## config.mk

```make
export PLATFORM = ihp-sg13g2
export DESIGN_NAME = if_stage
export DESIGN_NICKNAME = d
export VERILOG_FILES = /design/src/rtl/if_stage_pkg.sv /design/src/rtl/if_id_reg.sv /design/src/rtl/if_stage.sv
export SDC_FILE = /design/constraint.sdc
export NUM_CORES = 1
export LEC_CHECK = 0
export ABC_AREA = 1
export BUFFER_PORTS_ARGS = -buffer_cell sg13g2_buf_2
export CAP_MARGIN = 20
export CELL_PAD_IN_SITES_DETAIL_PLACEMENT = 0
export CELL_PAD_IN_SITES_GLOBAL_PLACEMENT = 1
export CORE_MARGIN = 20
export CORE_UTILIZATION = 40
export DETAILED_ROUTE_END_ITERATION = 10
export HOLD_SLACK_MARGIN = 0.15
export PLACE_DENSITY = 0.79
export SYNTH_ARGS = -nofsm -noshare
export SYNTH_HDL_FRONTEND = slang
export SYNTH_SLANG_ARGS = --single-unit
export TNS_END_PERCENT = 100
```

## constraint.sdc

```tcl
create_clock -name clk -period 2.8 [get_ports clk]
set_clock_uncertainty 0.15 [all_clocks]
set_input_delay 0.84 -clock clk [delete_from_list [all_inputs] [get_ports clk]]
set_output_delay 0.84 -clock clk [all_outputs]
set_load 0.1 [all_outputs]
```

## src/rtl/if_stage_pkg.sv

```systemverilog
// Shared types and constants for the instruction-fetch stage.
//   - exception codes carried into IF/ID
//   - fetch FSM state encoding
//   - default address map constants
//   - IF/ID payload struct and the fetch address-legality helper
package if_stage_pkg;

  localparam int unsigned XLEN  = 32;
  localparam int unsigned EXC_W = 5;

  localparam logic [XLEN-1:0] DEF_INIT_PC = 32'h0000_3000;
  localparam logic [XLEN-1:0] DEF_IM_LO   = 32'h0000_3000;
  localparam logic [XLEN-1:0] DEF_IM_HI   = 32'h0000_6FFF;
  localparam logic [XLEN-1:0] DEF_EXC_PC  = 32'h0000_4180;

  localparam logic [EXC_W-1:0] EXC_INT  = 5'd0;
  localparam logic [EXC_W-1:0] EXC_ADEL = 5'd4;

  typedef enum logic [1:0] {
    S_FETCH = 2'd0,
    S_WAIT  = 2'd1,
    S_HELD  = 2'd2,
    S_DRAIN = 2'd3
  } if_state_e;

  typedef struct packed {
    logic [XLEN-1:0]  pc;
    logic [XLEN-1:0]  instr;
    logic [EXC_W-1:0] exc_code;
    logic             bd;
  } ifid_t;

  // Misaligned or outside [lo, hi] (unsigned) is an address error on fetch.
  function automatic logic fetch_adel(input logic [XLEN-1:0] pc,
                                      input logic [XLEN-1:0] lo,
                                      input logic [XLEN-1:0] hi);
    return (pc[1:0] != 2'b00) || (pc < lo) || (pc > hi);
  endfunction

endpackage

```

## src/rtl/if_id_reg.sv

```systemverilog
// IF/ID pipeline register with load, hold and flush.
// Ports:
//   clk, reset (sync, active-low)
//   load      - capture din, mark valid
//   flush     - overrides load; PC <= flush_pc, rest cleared, valid 0
//   flush_pc  - PC value written on flush
//   din       - payload captured on load
//   d_pc, d_instr, d_exc_code, d_bd, d_valid - registered contents
module if_id_reg
  import if_stage_pkg::*;
#(
  parameter logic [XLEN-1:0] RST_PC = DEF_INIT_PC
) (
  input  logic              clk,
  input  logic              reset,
  input  logic              load,
  input  logic              flush,
  input  logic [XLEN-1:0]   flush_pc,
  input  ifid_t             din,
  output logic [XLEN-1:0]   d_pc,
  output logic [XLEN-1:0]   d_instr,
  output logic [EXC_W-1:0]  d_exc_code,
  output logic              d_bd,
  output logic              d_valid
);

  // Flush beats load; neither asserted means hold.
  always_ff @(posedge clk) begin
    if (!reset) begin
      d_pc       <= RST_PC;
      d_instr    <= '0;
      d_exc_code <= EXC_INT;
      d_bd       <= 1'b0;
      d_valid    <= 1'b0;
    end else if (flush) begin
      d_pc       <= flush_pc;
      d_instr    <= '0;
      d_exc_code <= EXC_INT;
      d_bd       <= 1'b0;
      d_valid    <= 1'b0;
    end else if (load) begin
      d_pc       <= din.pc;
      d_instr    <= din.instr;
      d_exc_code <= din.exc_code;
      d_bd       <= din.bd;
      d_valid    <= 1'b1;
    end
  end

endmodule

```

## src/rtl/if_stage.sv

```systemverilog
// Instruction-fetch stage: owns the PC, talks to a variable-latency
// instruction memory, flags AdEL on illegal fetch addresses and feeds IF/ID.
// Ports:
//   clk, reset (sync, active-low)
//   nPC, block, Req, is_branch_D         - from PC_Calc / hazard unit / CP0 / ID
//   PC                                   - current fetch PC back to PC_Calc
//   im_req, im_addr, im_ready, im_rdata  - instruction memory handshake
//   fetch_busy                           - fetch not complete this cycle
//   D_PC, D_Instr, D_ExcCode, D_BD, D_valid - IF/ID contents
// Optional (macro IF_PERF_CNT_EN): perf_fetch_cnt, perf_wait_cnt.
module if_stage
  import if_stage_pkg::*;
#(
  parameter logic [XLEN-1:0] INIT_PC = DEF_INIT_PC,
  parameter logic [XLEN-1:0] IM_LO   = DEF_IM_LO,
  parameter logic [XLEN-1:0] IM_HI   = DEF_IM_HI,
  parameter logic [XLEN-1:0] EXC_PC  = DEF_EXC_PC
) (
  input  logic              clk,
  input  logic              reset,
  input  logic [XLEN-1:0]   nPC,
  input  logic              block,
  input  logic              Req,
  input  logic              is_branch_D,
  output logic [XLEN-1:0]   PC,
  output logic              im_req,
  output logic [XLEN-1:0]   im_addr,
  input  logic              im_ready,
  input  logic [XLEN-1:0]   im_rdata,
  output logic              fetch_busy,
  output logic [XLEN-1:0]   D_PC,
  output logic [XLEN-1:0]   D_Instr,
  output logic [EXC_W-1:0]  D_ExcCode,
  output logic              D_BD,
`ifdef IF_PERF_CNT_EN
  output logic [XLEN-1:0]   perf_fetch_cnt,
  output logic [XLEN-1:0]   perf_wait_cnt,
`endif
  output logic              D_valid
);

  if_state_e        state_q, state_d;
  logic [XLEN-1:0]  pc_q, pc_d;
  logic [XLEN-1:0]  hold_instr_q;
  logic [EXC_W-1:0] hold_exc_q;

  logic             adel;
  logic             done;
  logic             req_raw;
  logic             ifid_ld;
  logic             ifid_fl;
  logic             hold_ld;
  logic [XLEN-1:0]  fetch_data;
  logic [EXC_W-1:0] fetch_exc;
  ifid_t            ifid_din;

  assign adel    = fetch_adel(pc_q, IM_LO, IM_HI);
  assign PC      = pc_q;
  assign im_addr = {pc_q[XLEN-1:2], 2'b00};
  // No request may be seen by memory while reset is asserted.
  assign im_req  = req_raw & reset;

  // State register.
  always_ff @(posedge clk) begin
    if (!reset) state_q <= S_FETCH;
    else        state_q <= state_d;
  end

  // PC and hold buffer.
  always_ff @(posedge clk) begin
    if (!reset) begin
      pc_q         <= INIT_PC;
      hold_instr_q <= '0;
      hold_exc_q   <= EXC_INT;
    end else begin
      pc_q <= pc_d;
      if (hold_ld) begin
        hold_instr_q <= fetch_data;
        hold_exc_q   <= fetch_exc;
      end
    end
  end

  // Next-state, fetch result mux and IF/ID / PC control.
  always_comb begin
    state_d    = state_q;
    pc_d       = pc_q;
    req_raw    = 1'b0;
    fetch_busy = 1'b0;
    done       = 1'b0;
    fetch_data = '0;
    fetch_exc  = EXC_INT;
    ifid_ld    = 1'b0;
    ifid_fl    = 1'b0;
    hold_ld    = 1'b0;

    case (state_q)
      S_FETCH: begin
        req_raw    = !adel;
        done       = adel | im_ready;
        fetch_busy = !done;
        fetch_data = adel ? '0 : im_rdata;
        fetch_exc  = adel ? EXC_ADEL : EXC_INT;
      end
      S_WAIT: begin
        req_raw    = 1'b1;
        fetch_busy = 1'b1;
        done       = im_ready;
        fetch_data = im_rdata;
      end
      S_HELD: begin
        done       = 1'b1;
        fetch_data = hold_instr_q;
        fetch_exc  = hold_exc_q;
      end
      S_DRAIN: begin
        req_raw    = 1'b1;
        fetch_busy = 1'b1;
      end
      default: ;
    endcase

    if (Req) begin
      ifid_fl = 1'b1;
      // An in-flight request must be drained before refetching from EXC_PC.
      if (((state_q == S_WAIT) || (state_q == S_DRAIN) ||
           ((state_q == S_FETCH) && !adel)) && !im_ready) begin
        state_d = S_DRAIN;
      end else begin
        state_d = S_FETCH;
        pc_d    = EXC_PC;
      end
    end else begin
      case (state_q)
        S_FETCH, S_WAIT, S_HELD: begin
          if (done && !block) begin
            ifid_ld = 1'b1;
            pc_d    = nPC;
            state_d = S_FETCH;
          end else if (done && block) begin
            hold_ld = (state_q != S_HELD);
            state_d = S_HELD;
          end else if (state_q == S_FETCH) begin
            state_d = S_WAIT;
          end
        end
        S_DRAIN: begin
          if (im_ready) begin
            state_d = S_FETCH;
            pc_d    = EXC_PC;
          end
        end
        default: state_d = S_FETCH;
      endcase
    end
  end

  assign ifid_din = '{pc: pc_q, instr: fetch_data, exc_code: fetch_exc,
                      bd: is_branch_D};

  if_id_reg #(
    .RST_PC (INIT_PC)
  ) u_if_id_reg (
    .clk        (clk),
    .reset      (reset),
    .load       (ifid_ld),
    .flush      (ifid_fl),
    .flush_pc   (EXC_PC),
    .din        (ifid_din),
    .d_pc       (D_PC),
    .d_instr    (D_Instr),
    .d_exc_code (D_ExcCode),
    .d_bd       (D_BD),
    .d_valid    (D_valid)
  );

`ifdef IF_PERF_CNT_EN
  // Fetch/wait event counters; free-running, wrap naturally.
  always_ff @(posedge clk) begin
    if (!reset) begin
      perf_fetch_cnt <= '0;
      perf_wait_cnt  <= '0;
    end else begin
      if (ifid_ld && !ifid_fl) perf_fetch_cnt <= perf_fetch_cnt + XLEN'(1);
      if (fetch_busy)          perf_wait_cnt  <= perf_wait_cnt + XLEN'(1);
    end
  end
`endif

endmodule

```

==> results by group, run 1 <==
Status
  – Outcome: finished with violations
  – Failing checks: fanout limit

Power and ir drop
  – Leak: 899 nW
  – Max rail drop VDD: 6.83 mV
  – Pwr per Cell Area: 358 nW/µm²

Worst setup path
  – R2R setup slack: 0.79 ns
  – Capturing element type of the critical path: output port
  – CP startpoint kind: flip-flop
  – Setup CP Type: reg2out
  – Worst Reg-to-Reg Cells: 12
  – Critical path data required time: 1.81 ns
  – Crit path buf inv count: 1
  – Max incr delay on CP: 0.22 ns
  – Delay-heaviest family, CP: simple AND/OR/NAND/NOR gates
  – FF-to-FF End: u_if_id_reg.d_bd
  – Slowest CP cell: dfrbpq_1
  – Cells along the critical path: nor2_1, nand2_1, nor3_2, nand2_2, nand2_2, nand2_1, nor2_2, buf_2
  – CP Max Fanout: 5
  – Worst path arrival time: 1.47 ns
  – RR Startpoint: PC[20]

STA
  – RSZ-0062 raised after global routing: false
  – Slew headroom: 82.6%
  – Hold Vio Cnt, Final: 0
  – Max-slew violations: 0
  – Crit path time final: 2.46 ns
  – Max-fanout violation count: 1
  – WHS: 0.144 ns
  – Post-route setup TNS: 0 ns
  – Final Setup Violations: 0
  – Worst slew pin tran: 0.436 ns
  – Maximum clock frequency: 407 MHz
  – Final period util: 87.7%

Clock tree
  – Clock H-tree levels: 5
  – Clock-pin slew on the worst setup and hold paths: 0.03 ns
  – CTS tree: built
  – CTS buffer count: 49
  – Clk Latency, worst-skew pair: 0.36 ns
  – Quantity of gates resized following cts: 0
  – CTS max path bufs: 3
  – Root Driver: buf_8
  – Total clock sinks: 142

Floorplanning
  – Row count: 45
  – Die width: 215 µm
  – TAP cells: 0
  – I/O pin count: 207
  – Die H: 215 µm
  – Die ar.: 46400 µm²
  – Core footprint: 29700 µm²
  – Initial Utilization: 41.4%

Worst hold path
  – Hold crit path type: reg2reg
  – Hold Path Depth: 2
  – Worst Hold Launch: u_if_id_reg.d_bd
  – Hold endpoint: u_if_id_reg.d_bd

Routing
  – ANT nets after route: 0
  – DR iter-0 viols: 258
  – WL final: 28900 µm
  – TritonRoute pass-1 iters: 4
  – Routed wire length per instance: 24.3 µm
  – Via count: 6008
  – Vias per cell: 5.04
  – DRC: 0

Yosys
  – Count of cell types in the netlist: 28
  – Mapped Area: 12300 µm²
  – Top cell type's share of synthesized area: 56.6%
  – Synth warn: 1
  – Cell taking the most area after synthesis: dfrbpq_1
  – Post-synthesis instance total: 768
  – Top FF cell, synth: dfrbpq_1
  – Fraction of the yosys area taken by sequential cells: 56.6%
  – Syn Area/Cell: 16.0 µm²
  – Synthesized flop and latch total: 142
  – Synth top area cells: dfrbpq_1 (57%), a21oi_1 (5.9%), nor2_1 (5.6%)

Cells and area
  – Final core utilization: 57.0%
  – Syn-to-layout area delta: 37.8%
  – Most common cell after layout, fill and taps aside: buf_2
  – # diodes: 0
  – Multi-input combinational cell area: 4270 µm²
  – Nets: 1251
  – Register area: 6960 µm²
  – Share of layout cells above drive strength 1: 24.3%
  – Filler instances: 1696
  – Commonest cells after routing, fill and taps aside: buf_2 (207), dfrbpq_1 (142), tiehi (142)
  – Design area: 16900 µm²

Global route
  – Gr usage total: 8.29%
  – Largest net degree at the start of global routing: 17
  – Initial antenna violation count: 0
  – Gr ovfl total: 0
  – First-pass GRT wire length: 43600 µm
  – Number of global-route vias before repair: 6448

Place
  – Post-DP Area: 15000 µm²
  – Dpl hpwl: 22900 µm
  – # port buffers: 204
  – Final Wtd Congestion: 0.551

Job
  – Max Cap Violations: 0
[cells in the mapped netlist (31+ instances only)]
| library cell | count |
|---|---|
| nor2_1 | 94 |
| a21oi_1 | 80 |
| nor3_1 | 38 |
| inv_1 | 43 |
| o21ai_1 | 59 |
| nand2_1 | 78 |
| a22oi_1 | 31 |
| nor2b_1 | 33 |
| dfrbpq_1 | 142 |
| nand3_1 | 34 |
| buf_1 | 59 |
[cell type report]
cell class	instances	area share [%]
Tie cell	144	6.17
Clock inverter	14	0.450
Inverter	46	1.57
Clock buffer	49	8.88
Sequential cell	142	41.1
Multi-Input combinational cell	489	25.2
Timing Repair Buffer	309	16.7
[flip-flops by register name, summed over array words and instances (netlist names)]
signal and flops:
u_if_id_reg.d_bd 1, u_if_id_reg.d_pc 32, u_if_id_reg.d_instr 32, state_q 2, u_if_id_reg.d_valid 1, u_if_id_reg.d_exc_code 5
PC 32, hold_exc_q 5, hold_instr_q 32
[power breakdown]
part           switching [mW]  total [mW]  internal [mW]
registers              0.0503        2.91           2.86
clock network           0.739        2.45           1.71
logic                   0.548       0.714          0.166
[worst max-delay path by stage]
| stage | start | endpoint | slack, ns | depth (start not counted) |
|---|---|---|---|---|
| floorplan | im_ready | fetch_busy | 0.12 | 2 |
| global placement | im_ready | fetch_busy | 0.32 | 4 |
| detailed placement | im_ready | fetch_busy | 0.33 | 4 |
| CTS | PC[20] | im_req | 0.28 | 8 |
| global route | PC[21] | im_req | 0.19 | 8 |
| finish | PC[20] | im_req | 0.34 | 8 |
[layer usage]
metal | global-route usage (%) | up-vias | wire length (µm)
Metal2 | 20.6 | 2650 | 16000
Metal1 | - | 3316 | -
Metal5 | 0 | - | 0
Metal3 | 13.3 | 42 | 12700
Metal4 | 0 | 0 | 189
[stage by stage]
| step | total power, mW | cells | worst slack (ns) |
|---|---|---|---|
| 2_1_floorplan | 3.47 | 910 | 0.121 |
| 3_3_place_gp | 3.63 | 1110 | 0.322 |
| 3_5_place_dp | 3.64 | 1110 | 0.330 |
| 4_1_cts | 6.10 | 1193 | 0.285 |
| 6_report | 6.07 | 1193 | 0.345 |
| 5_1_grt | 6.27 | 1193 | 0.188 |
[kinds of logic (layout without fill, tap and decap cells)]
family | after synthesis | after routing | synth area share, %
and+or+nand+nor | 318 | 318 | 21.6
AOI/OAI and AO/OA | 170 | 170 | 13.0
DFF | 142 | 142 | 56.6
buffers and inverters | 135 | 418 | 8.62
other | 2 | 144 | 0.118
xor gates and xnor gates | 1 | 1 | 0.118
[tightest hold or removal path: cells and delay by family, from the launching register on]
kind            cells  cell delay, ns
buf+inv             1            0.03
flops               1            0.17
compound gates      1            0.05
[what timing repair did]
item / CTS / global route
hold buffers: 20 / 0
endpoints found under the hold margin: 20 / 0
setup buffers: 0 / 0
Power figures use the tool's default switching activity.
==> run 2, diff against run 1 <==
--- a/config.mk
+++ b/config.mk
@@ -10,8 +10,10 @@
 export CAP_MARGIN = 20
 export CELL_PAD_IN_SITES_DETAIL_PLACEMENT = 0
 export CELL_PAD_IN_SITES_GLOBAL_PLACEMENT = 1
+export CORE_ASPECT_RATIO = 0.8
 export CORE_MARGIN = 20
 export CORE_UTILIZATION = 40
+export CTS_CLUSTER_SIZE = 7
 export DETAILED_ROUTE_END_ITERATION = 10
 export HOLD_SLACK_MARGIN = 0.15
 export PLACE_DENSITY = 0.79
==> results by group, run 2 (synthesis gave the netlist of run 1 again) <==
Worst hold path
  – Worst Hold Launch: u_if_id_reg.d_pc[31]
  – Hold endpoint: u_if_id_reg.d_pc[31]
  – Hold crit path type: reg2reg
  – Hold Path Depth: 2 (unchanged)

STA
  – Hold Vio Cnt, Final: 0 (unchanged)
  – Final Setup Violations: 0 (unchanged)
  – Maximum clock frequency: 417 MHz (+2.4%)
  – Final period util: 85.7% (-2.0 points)
  – Max-slew violations: 0 (unchanged)
  – Slew headroom: 84.4% (+1.8 points)
  – Post-route setup TNS: 0 ns (unchanged)
  – RSZ-0062 raised after global routing: false
  – Worst slew pin tran: 0.392 ns (-0.0439 ns)
  – Final worst setup slack: 0.401 ns (+0.0564 ns)
  – Max-fanout violation count: 1 (unchanged)
  – Crit path time final: 2.40 ns (-0.0564 ns)

Clock tree
  – CTS max path bufs: 3 (unchanged)
  – CTS Hold Buffers Added: 25 (+25%)
  – Clock-pin slew on the worst setup and hold paths: 0.03 ns (about the same)
  – CTS buffer count: 49 (unchanged)
  – Clock H-tree levels: 5 (unchanged)
  – Root Driver: buf_8
  – CTS tree: built
  – Quantity of gates resized following cts: 0 (unchanged)
  – Number of post-CTS setup repair buffers: 0 (unchanged)
  – Clk Latency, worst-skew pair: 0.37 ns (about the same)
  – Total clock sinks: 142 (unchanged)

Worst setup path
  – Delay-heaviest family, CP: simple AND/OR/NAND/NOR gates
  – R2R setup slack: 0.63 ns (-0.16 ns)
  – Capturing element type of the critical path: output port
  – Setup CP Type: reg2out
  – Critical path data required time: 1.81 ns (about the same)
  – Cells along the critical path: inv_1, nand2b_1, nor2_2, nand2_2, nor2_2, nand2_2, nand2_2, nand2_1, nor2_2, buf_16
  – CP startpoint kind: flip-flop
  – Slowest CP cell: dfrbpq_1
  – FF-to-FF End: hold_instr_q[14]
  – Worst Reg-to-Reg Cells: 12 (unchanged)
  – RR Startpoint: state_q[1]
  – CP Max Fanout: 4 (-1)
  – Worst path arrival time: 1.41 ns (-0.06 ns)
  – Crit path buf inv count: 2 (+1)
  – Max incr delay on CP: 0.22 ns (about the same)

Floorplanning
  – Die H: 197 µm (-8.6%)
  – Die ar.: 46400 µm² (+0.19%)
  – Row count: 40 (-11%)
  – TAP cells: 0 (unchanged)
  – I/O pin count: 207 (unchanged)
  – Initial Utilization: 41.6% (+0.25 points)
  – Die width: 236 µm (+9.6%)
  – Core footprint: 29500 µm² (-0.61%)

Routing
  – Metal3 WL: 13500 µm (+6.5%)
  – DR iter-0 viols: 202 (-22%)
  – TritonRoute pass-1 iters: 4 (unchanged)
  – ANT nets after route: 0 (unchanged)
  – Wire length on Metal2: 15200 µm (-5.0%)
  – DRC: 0 (unchanged)
  – Routed wl Metal4: 388 µm (+110%)
  – WL final: 29200 µm (+1.0%)
  – Vias per cell: 5.01 (-0.48%)
  – Via count: 5974 (-0.57%)
  – Routed wire length per instance: 24.5 µm (+1.1%)

Global route
  – First-pass GRT wire length: 44200 µm (+1.3%)
  – Gr usage total: 8.37% (+0.075 points)
  – Number of global-route vias before repair: 6404 (-0.68%)
  – Initial antenna violation count: 0 (unchanged)
  – Largest net degree at the start of global routing: 17 (unchanged)
  – Gr ovfl total: 0 (unchanged)

Cells and area
  – Most common cell after layout, fill and taps aside: buf_2
  – Share of layout cells above drive strength 1: 24.4% (+0.10 points)
  – # diodes: 0 (unchanged)
  – Nets: 1250 (-0.080%)
  – Commonest cells after routing, fill and taps aside: buf_2 (207), dfrbpq_1 (142), tiehi (142)
  – Syn-to-layout area delta: 38.4%

Place
  – Dpl hpwl: 23200 µm (+1.3%)
  – Final Wtd Congestion: 0.572 (+3.8%)
  – Pre-CTS WS: 0.361 ns (+0.0307 ns)
  – # port buffers: 204 (unchanged)

Job
  – Max Cap Violations: 0 (unchanged)

Status
  – Failing checks: fanout limit
  – Outcome: finished with violations

Power and ir drop
  – Max rail drop VDD: 10.2 mV (+49%)
  – Leak: 882 nW (-1.9%)
  – Pwr per Cell Area: 357 nW/µm² (-0.46%)
[run 2: changes by cell type in the layout (fill, tap and decap cells not counted), sizes merged]
cell	delta
buf	-6
dlygate4sd3	+5
[run 2: final cells by class]
cell class / count / area, µm²
Inverter: 46 / 267
Timing Repair Buffer: 308 / 2900
Clock inverter: 14 / 76.2
Sequential cell: 142 / 6960
Tie cell: 144 / 1050
Multi-Input combinational cell: 489 / 4270
Clock buffer: 49 / 1500
Fill cell: 1671 / 12500
[run 2: tightest hold or removal path, cell delays in order (launching register included)]
cell and delay, ns:
dfrbpq_1 0.18, inv_1 0.04, a21oi_1 0.05
[run 2: worst max path at each step]
| stage | startpoint | end | slack, ns | depth (start not counted) |
|---|---|---|---|---|
| floorplan | im_ready | fetch_busy | 0.12 | 2 |
| global placement | reset | u_if_id_reg.d_pc[9] | 0.42 | 7 |
| detailed placement | Req | hold_instr_q[14] | 0.36 | 10 |
| CTS | PC[20] | im_req | 0.34 | 8 |
| global route | PC[20] | im_req | 0.22 | 8 |
| finish | PC[17] | im_req | 0.40 | 10 |
[run 2: layer usage]
layer   track usage (%)  up-vias  share of wire (%)
Metal5                0        -               0.24
Metal4                0        7                1.3
Metal3             14.4       63                 46
Metal2             19.6     2592                 52
Metal1                -     3312                  -
[run 2: power breakdown]
group          internal [mW]  switching (mW)  total (mW)
combinational          0.168           0.545       0.713
sequential              2.86          0.0511        2.91
clock                   1.71           0.737        2.44
total                   4.74            1.33        6.07
[run 2: stage by stage]
step / instance area [µm²] / instances / hold slack [ns] / utilization, % / power [mW]
2_1_floorplan: 13300 / 910 / 0.115 / - / 3.47
3_3_place_gp: 15000 / 1103 / 0.124 / 50.8 / 3.64
3_5_place_dp: 15000 / 1104 / 0.127 / 50.9 / 3.64
4_1_cts: 17000 / 1192 / 0.150 / 57.6 / 6.11
5_1_grt: 17000 / 1192 / 0.167 / 57.6 / 6.27
6_report: 17000 / 1192 / 0.145 / 57.6 / 6.07
==> run 3, diff against run 2 <==
--- a/config.mk
+++ b/config.mk
@@ -5,7 +5,7 @@
 export SDC_FILE = /design/constraint.sdc
 export NUM_CORES = 1
 export LEC_CHECK = 0
-export ABC_AREA = 1
+export ABC_AREA = 0
 export BUFFER_PORTS_ARGS = -buffer_cell sg13g2_buf_2
 export CAP_MARGIN = 20
 export CELL_PAD_IN_SITES_DETAIL_PLACEMENT = 0
==> results by group, run 3 <==
STA
  – Crit path time final: 2.63 ns (+0.233 ns)
  – Max-slew violations: 0 (unchanged)
  – RSZ-0062 raised after global routing: false
  – Max-fanout violation count: 1 (unchanged)
  – Final Setup Violations: 0 (unchanged)
  – Worst slew pin tran: 0.441 ns (+0.0482 ns)
  – Hold Vio Cnt, Final: 0 (unchanged)
  – Maximum clock frequency: 380 MHz (-8.9%)
  – Slew headroom: 82.4% (-1.9 points)
  – Final worst setup slack: 0.168 ns (-0.233 ns)
  – Final period util: 94.0% (+8.3 points)
  – WHS: 0.146 ns (+0.000668 ns)

Clock tree
  – Clock-pin slew on the worst setup and hold paths: 0.03 ns (about the same)
  – CTS max path bufs: 3 (unchanged)
  – Root Driver: buf_8
  – Clock H-tree levels: 5 (unchanged)
  – CTS tree: built
  – Total clock sinks: 142 (unchanged)
  – CTS buffer count: 49 (unchanged)
  – Clk Latency, worst-skew pair: 0.37 ns (about the same)

Cells and area
  – Most common cell after layout, fill and taps aside: buf_2
  – Design area: 16900 µm² (-0.44%)
  – Multi-input combinational cell area: 3840 µm² (-9.9%)
  – Share of layout cells above drive strength 1: 22.8% (-1.6 points)
  – Syn-to-layout area delta: 43.7%
  – Nets: 1209 (-3.3%)
  – Filler instances: 1523 (-8.9%)
  – # diodes: 0 (unchanged)
  – Commonest cells after routing, fill and taps aside: buf_2 (205), nand2_1 (185), dfrbpq_1 (142), tiehi (142), o21ai_1 (95)
  – Register area: 6960 µm² (unchanged)
  – Post-Layout Cell Count: 1151 (-3.4%)

Place
  – Pre-CTS WS: 0.273 ns (-0.0879 ns)
  – Placed instance count: 1027 (-7.0%)
  – Dpl hpwl: 21700 µm (-6.5%)
  – # port buffers: 204 (unchanged)
  – Final Wtd Congestion: 0.562 (-1.7%)
  – Post-DP Area: 14400 µm² (-4.5%)

Yosys
  – Synthesized flop and latch total: 142 (unchanged)
  – Syn Area/Cell: 16.8 µm² (+4.9%)
  – Count of cell types in the netlist: 30 (+7.1%)
  – Top FF cell, synth: dfrbpq_1
  – Synth warn: 1 (unchanged)
  – Synth top area cells: dfrbpq_1 (59%), nand2_1 (11%), o21ai_1 (7.3%)
  – Post-synthesis instance total: 702 (-8.6%)
  – Cell taking the most area after synthesis: dfrbpq_1
  – Count leader, synth: nand2_1
  – Top cell type's share of synthesized area: 59.0% (+2.4 points)
  – Fraction of the yosys area taken by sequential cells: 59.0% (+2.4 points)
  – Post-synth top cells: nand2_1 (185), dfrbpq_1 (142), o21ai_1 (95), buf_1 (59), a21oi_1 (43)
  – Mapped Area: 11800 µm² (-4.1%)

Global route
  – Largest net degree at the start of global routing: 17 (unchanged)
  – Gr usage total: 8.44% (+0.072 points)
  – First-pass GRT wire length: 43000 µm (-2.6%)
  – Number of global-route vias before repair: 6192 (-3.3%)
  – Initial antenna violation count: 0 (unchanged)
  – Gr ovfl total: 0 (unchanged)

Routing
  – Vias per cell: 5.04 (+0.60%)
  – Via count: 5803 (-2.9%)
  – DRC: 0 (unchanged)
  – Routed wire length per instance: 24.8 µm (+1.1%)
  – WL final: 28500 µm (-2.4%)
  – ANT nets after route: 0 (unchanged)
  – TritonRoute pass-1 iters: 4 (unchanged)
  – DR iter-0 viols: 236 (+17%)

Floorplanning
  – Initial Utilization: 41.8% (+0.14 points)
  – I/O pin count: 207 (unchanged)
  – Die H: 194 µm (-1.7%)
  – TAP cells: 0 (unchanged)
  – Core footprint: 28200 µm² (-4.4%)
  – Die width: 232 µm (-1.7%)
  – Die ar.: 44900 µm² (-3.3%)
  – Row count: 39 (-2.5%)

Worst setup path
  – Instance count on the critical path: 5 (-5)
  – CP Max Fanout: 5 (+1)
  – Max incr delay on CP: 0.28 ns (+0.06 ns)
  – Slowest CP cell: or4_1
  – Worst path arrival time: 1.64 ns (+0.23 ns)
  – CP startpoint kind: flip-flop
  – Capturing element type of the critical path: output port
  – Critical path data required time: 1.81 ns (about the same)
  – Delay-heaviest family, CP: simple AND/OR/NAND/NOR gates
  – Cells along the critical path: nor4_1, nand2_1, or4_1, o21ai_1, buf_2
  – Setup CP Type: reg2out
  – Crit path buf inv count: 1 (-1)
  – Worst Reg-to-Reg Cells: 8 (-4)

Job
  – Max Cap Violations: 0 (unchanged)

Status
  – Failing checks: fanout limit
  – Outcome: finished with violations

Power and ir drop
  – Leak: 816 nW (-7.4%)
  – Max rail drop VDD: 6.14 mV (-40%)
  – Pwr per Cell Area: 356 nW/µm² (-0.25%)

Worst hold path
  – Hold crit path type: reg2reg
  – Hold Path Depth: 2 (unchanged)
==> run 3: cell types whose count changed after synthesis, moves of 7 or more <==
cell	previous run	this run
a21oi_1	80	43
and2_1	1	12
buf_2	22	14
o21ai_1	59	95
a22oi_1	31	38
nand3_1	34	8
nor2_1	94	12
nor2b_1	33	2
nor3_1	38	6
nor2_2	22	0
inv_1	43	36
nand2_1	78	185
==> run 3: worst paths after layout <==
path | slack (ns) | end | from
setup / recovery | 0.17 | fetch_busy | PC[15]
hold / removal | 0.15 | hold_instr_q[8] | hold_instr_q[8]
setup reg to reg | 0.76 | PC[5] | PC[15]
hold reg to reg | 0.15 | hold_instr_q[8] | hold_instr_q[8]
==> run 3: power breakdown <==
part           switching (mW)  internal [mW]
Clock                   0.733           1.71
Sequential             0.0422           2.83
Combinational           0.546          0.168
Total                    1.32           4.71
==> run 3: layout make-up <==
cell class / instances / area share (%)
tie cells: 144 / 6.17
flip-flops and latches: 142 / 41.1
repair buffers: 329 / 19.6
inverters: 36 / 1.16
clock inverters: 14 / 0.450
clock buffers: 49 / 8.88
multi-input cells: 437 / 22.7
==> run 3: logic make-up after synthesis <==
group,count (synthesis),synth area share (%)
AO/OA/AOI/OAI,179,14.5
XOR/XNOR,1,0.123
buffers and inverters,121,8.39
flip-flops,142,59.0
multiplexers,6,0.924
other,2,0.123
AND/OR/NAND/NOR,251,16.9
==> run 3: timing repair <==
action / 4_1_cts / 5_1_grt
hold endpoints to repair: 59 / 0
gates resized for setup: 0 / 1
hold buffers: 60 / 0
setup endpoints to repair: 0 / 2
setup buffers: 0 / 1
==> run 3: tightest hold or removal path: stages, from the launching register on <==
cell      delay [ns]
dfrbpq_1        0.17
nand2_1         0.04
o21ai_1         0.05
==> run 3: per-layer routing <==
| metal | part of all wire (%) | GRT usage (%) | wire length [µm] |
|---|---|---|---|
| Metal5 | 0 | 0 | 0 |
| Metal4 | 1.2 | 0 | 338 |
| Metal3 | 44 | 13.7 | 12500 |
| Metal2 | 55 | 20.9 | 15600 |
==> run 3: metrics by stage <==
step	util (%)	power [mW]	TNS, ns
after floorplan	-	3.42	-0.0581
after global placement	50.8	3.58	0
after detailed placement	50.8	3.59	0
after CTS	59.9	6.05	0
after global routing	60.0	6.22	0
final	60.0	6.03	0
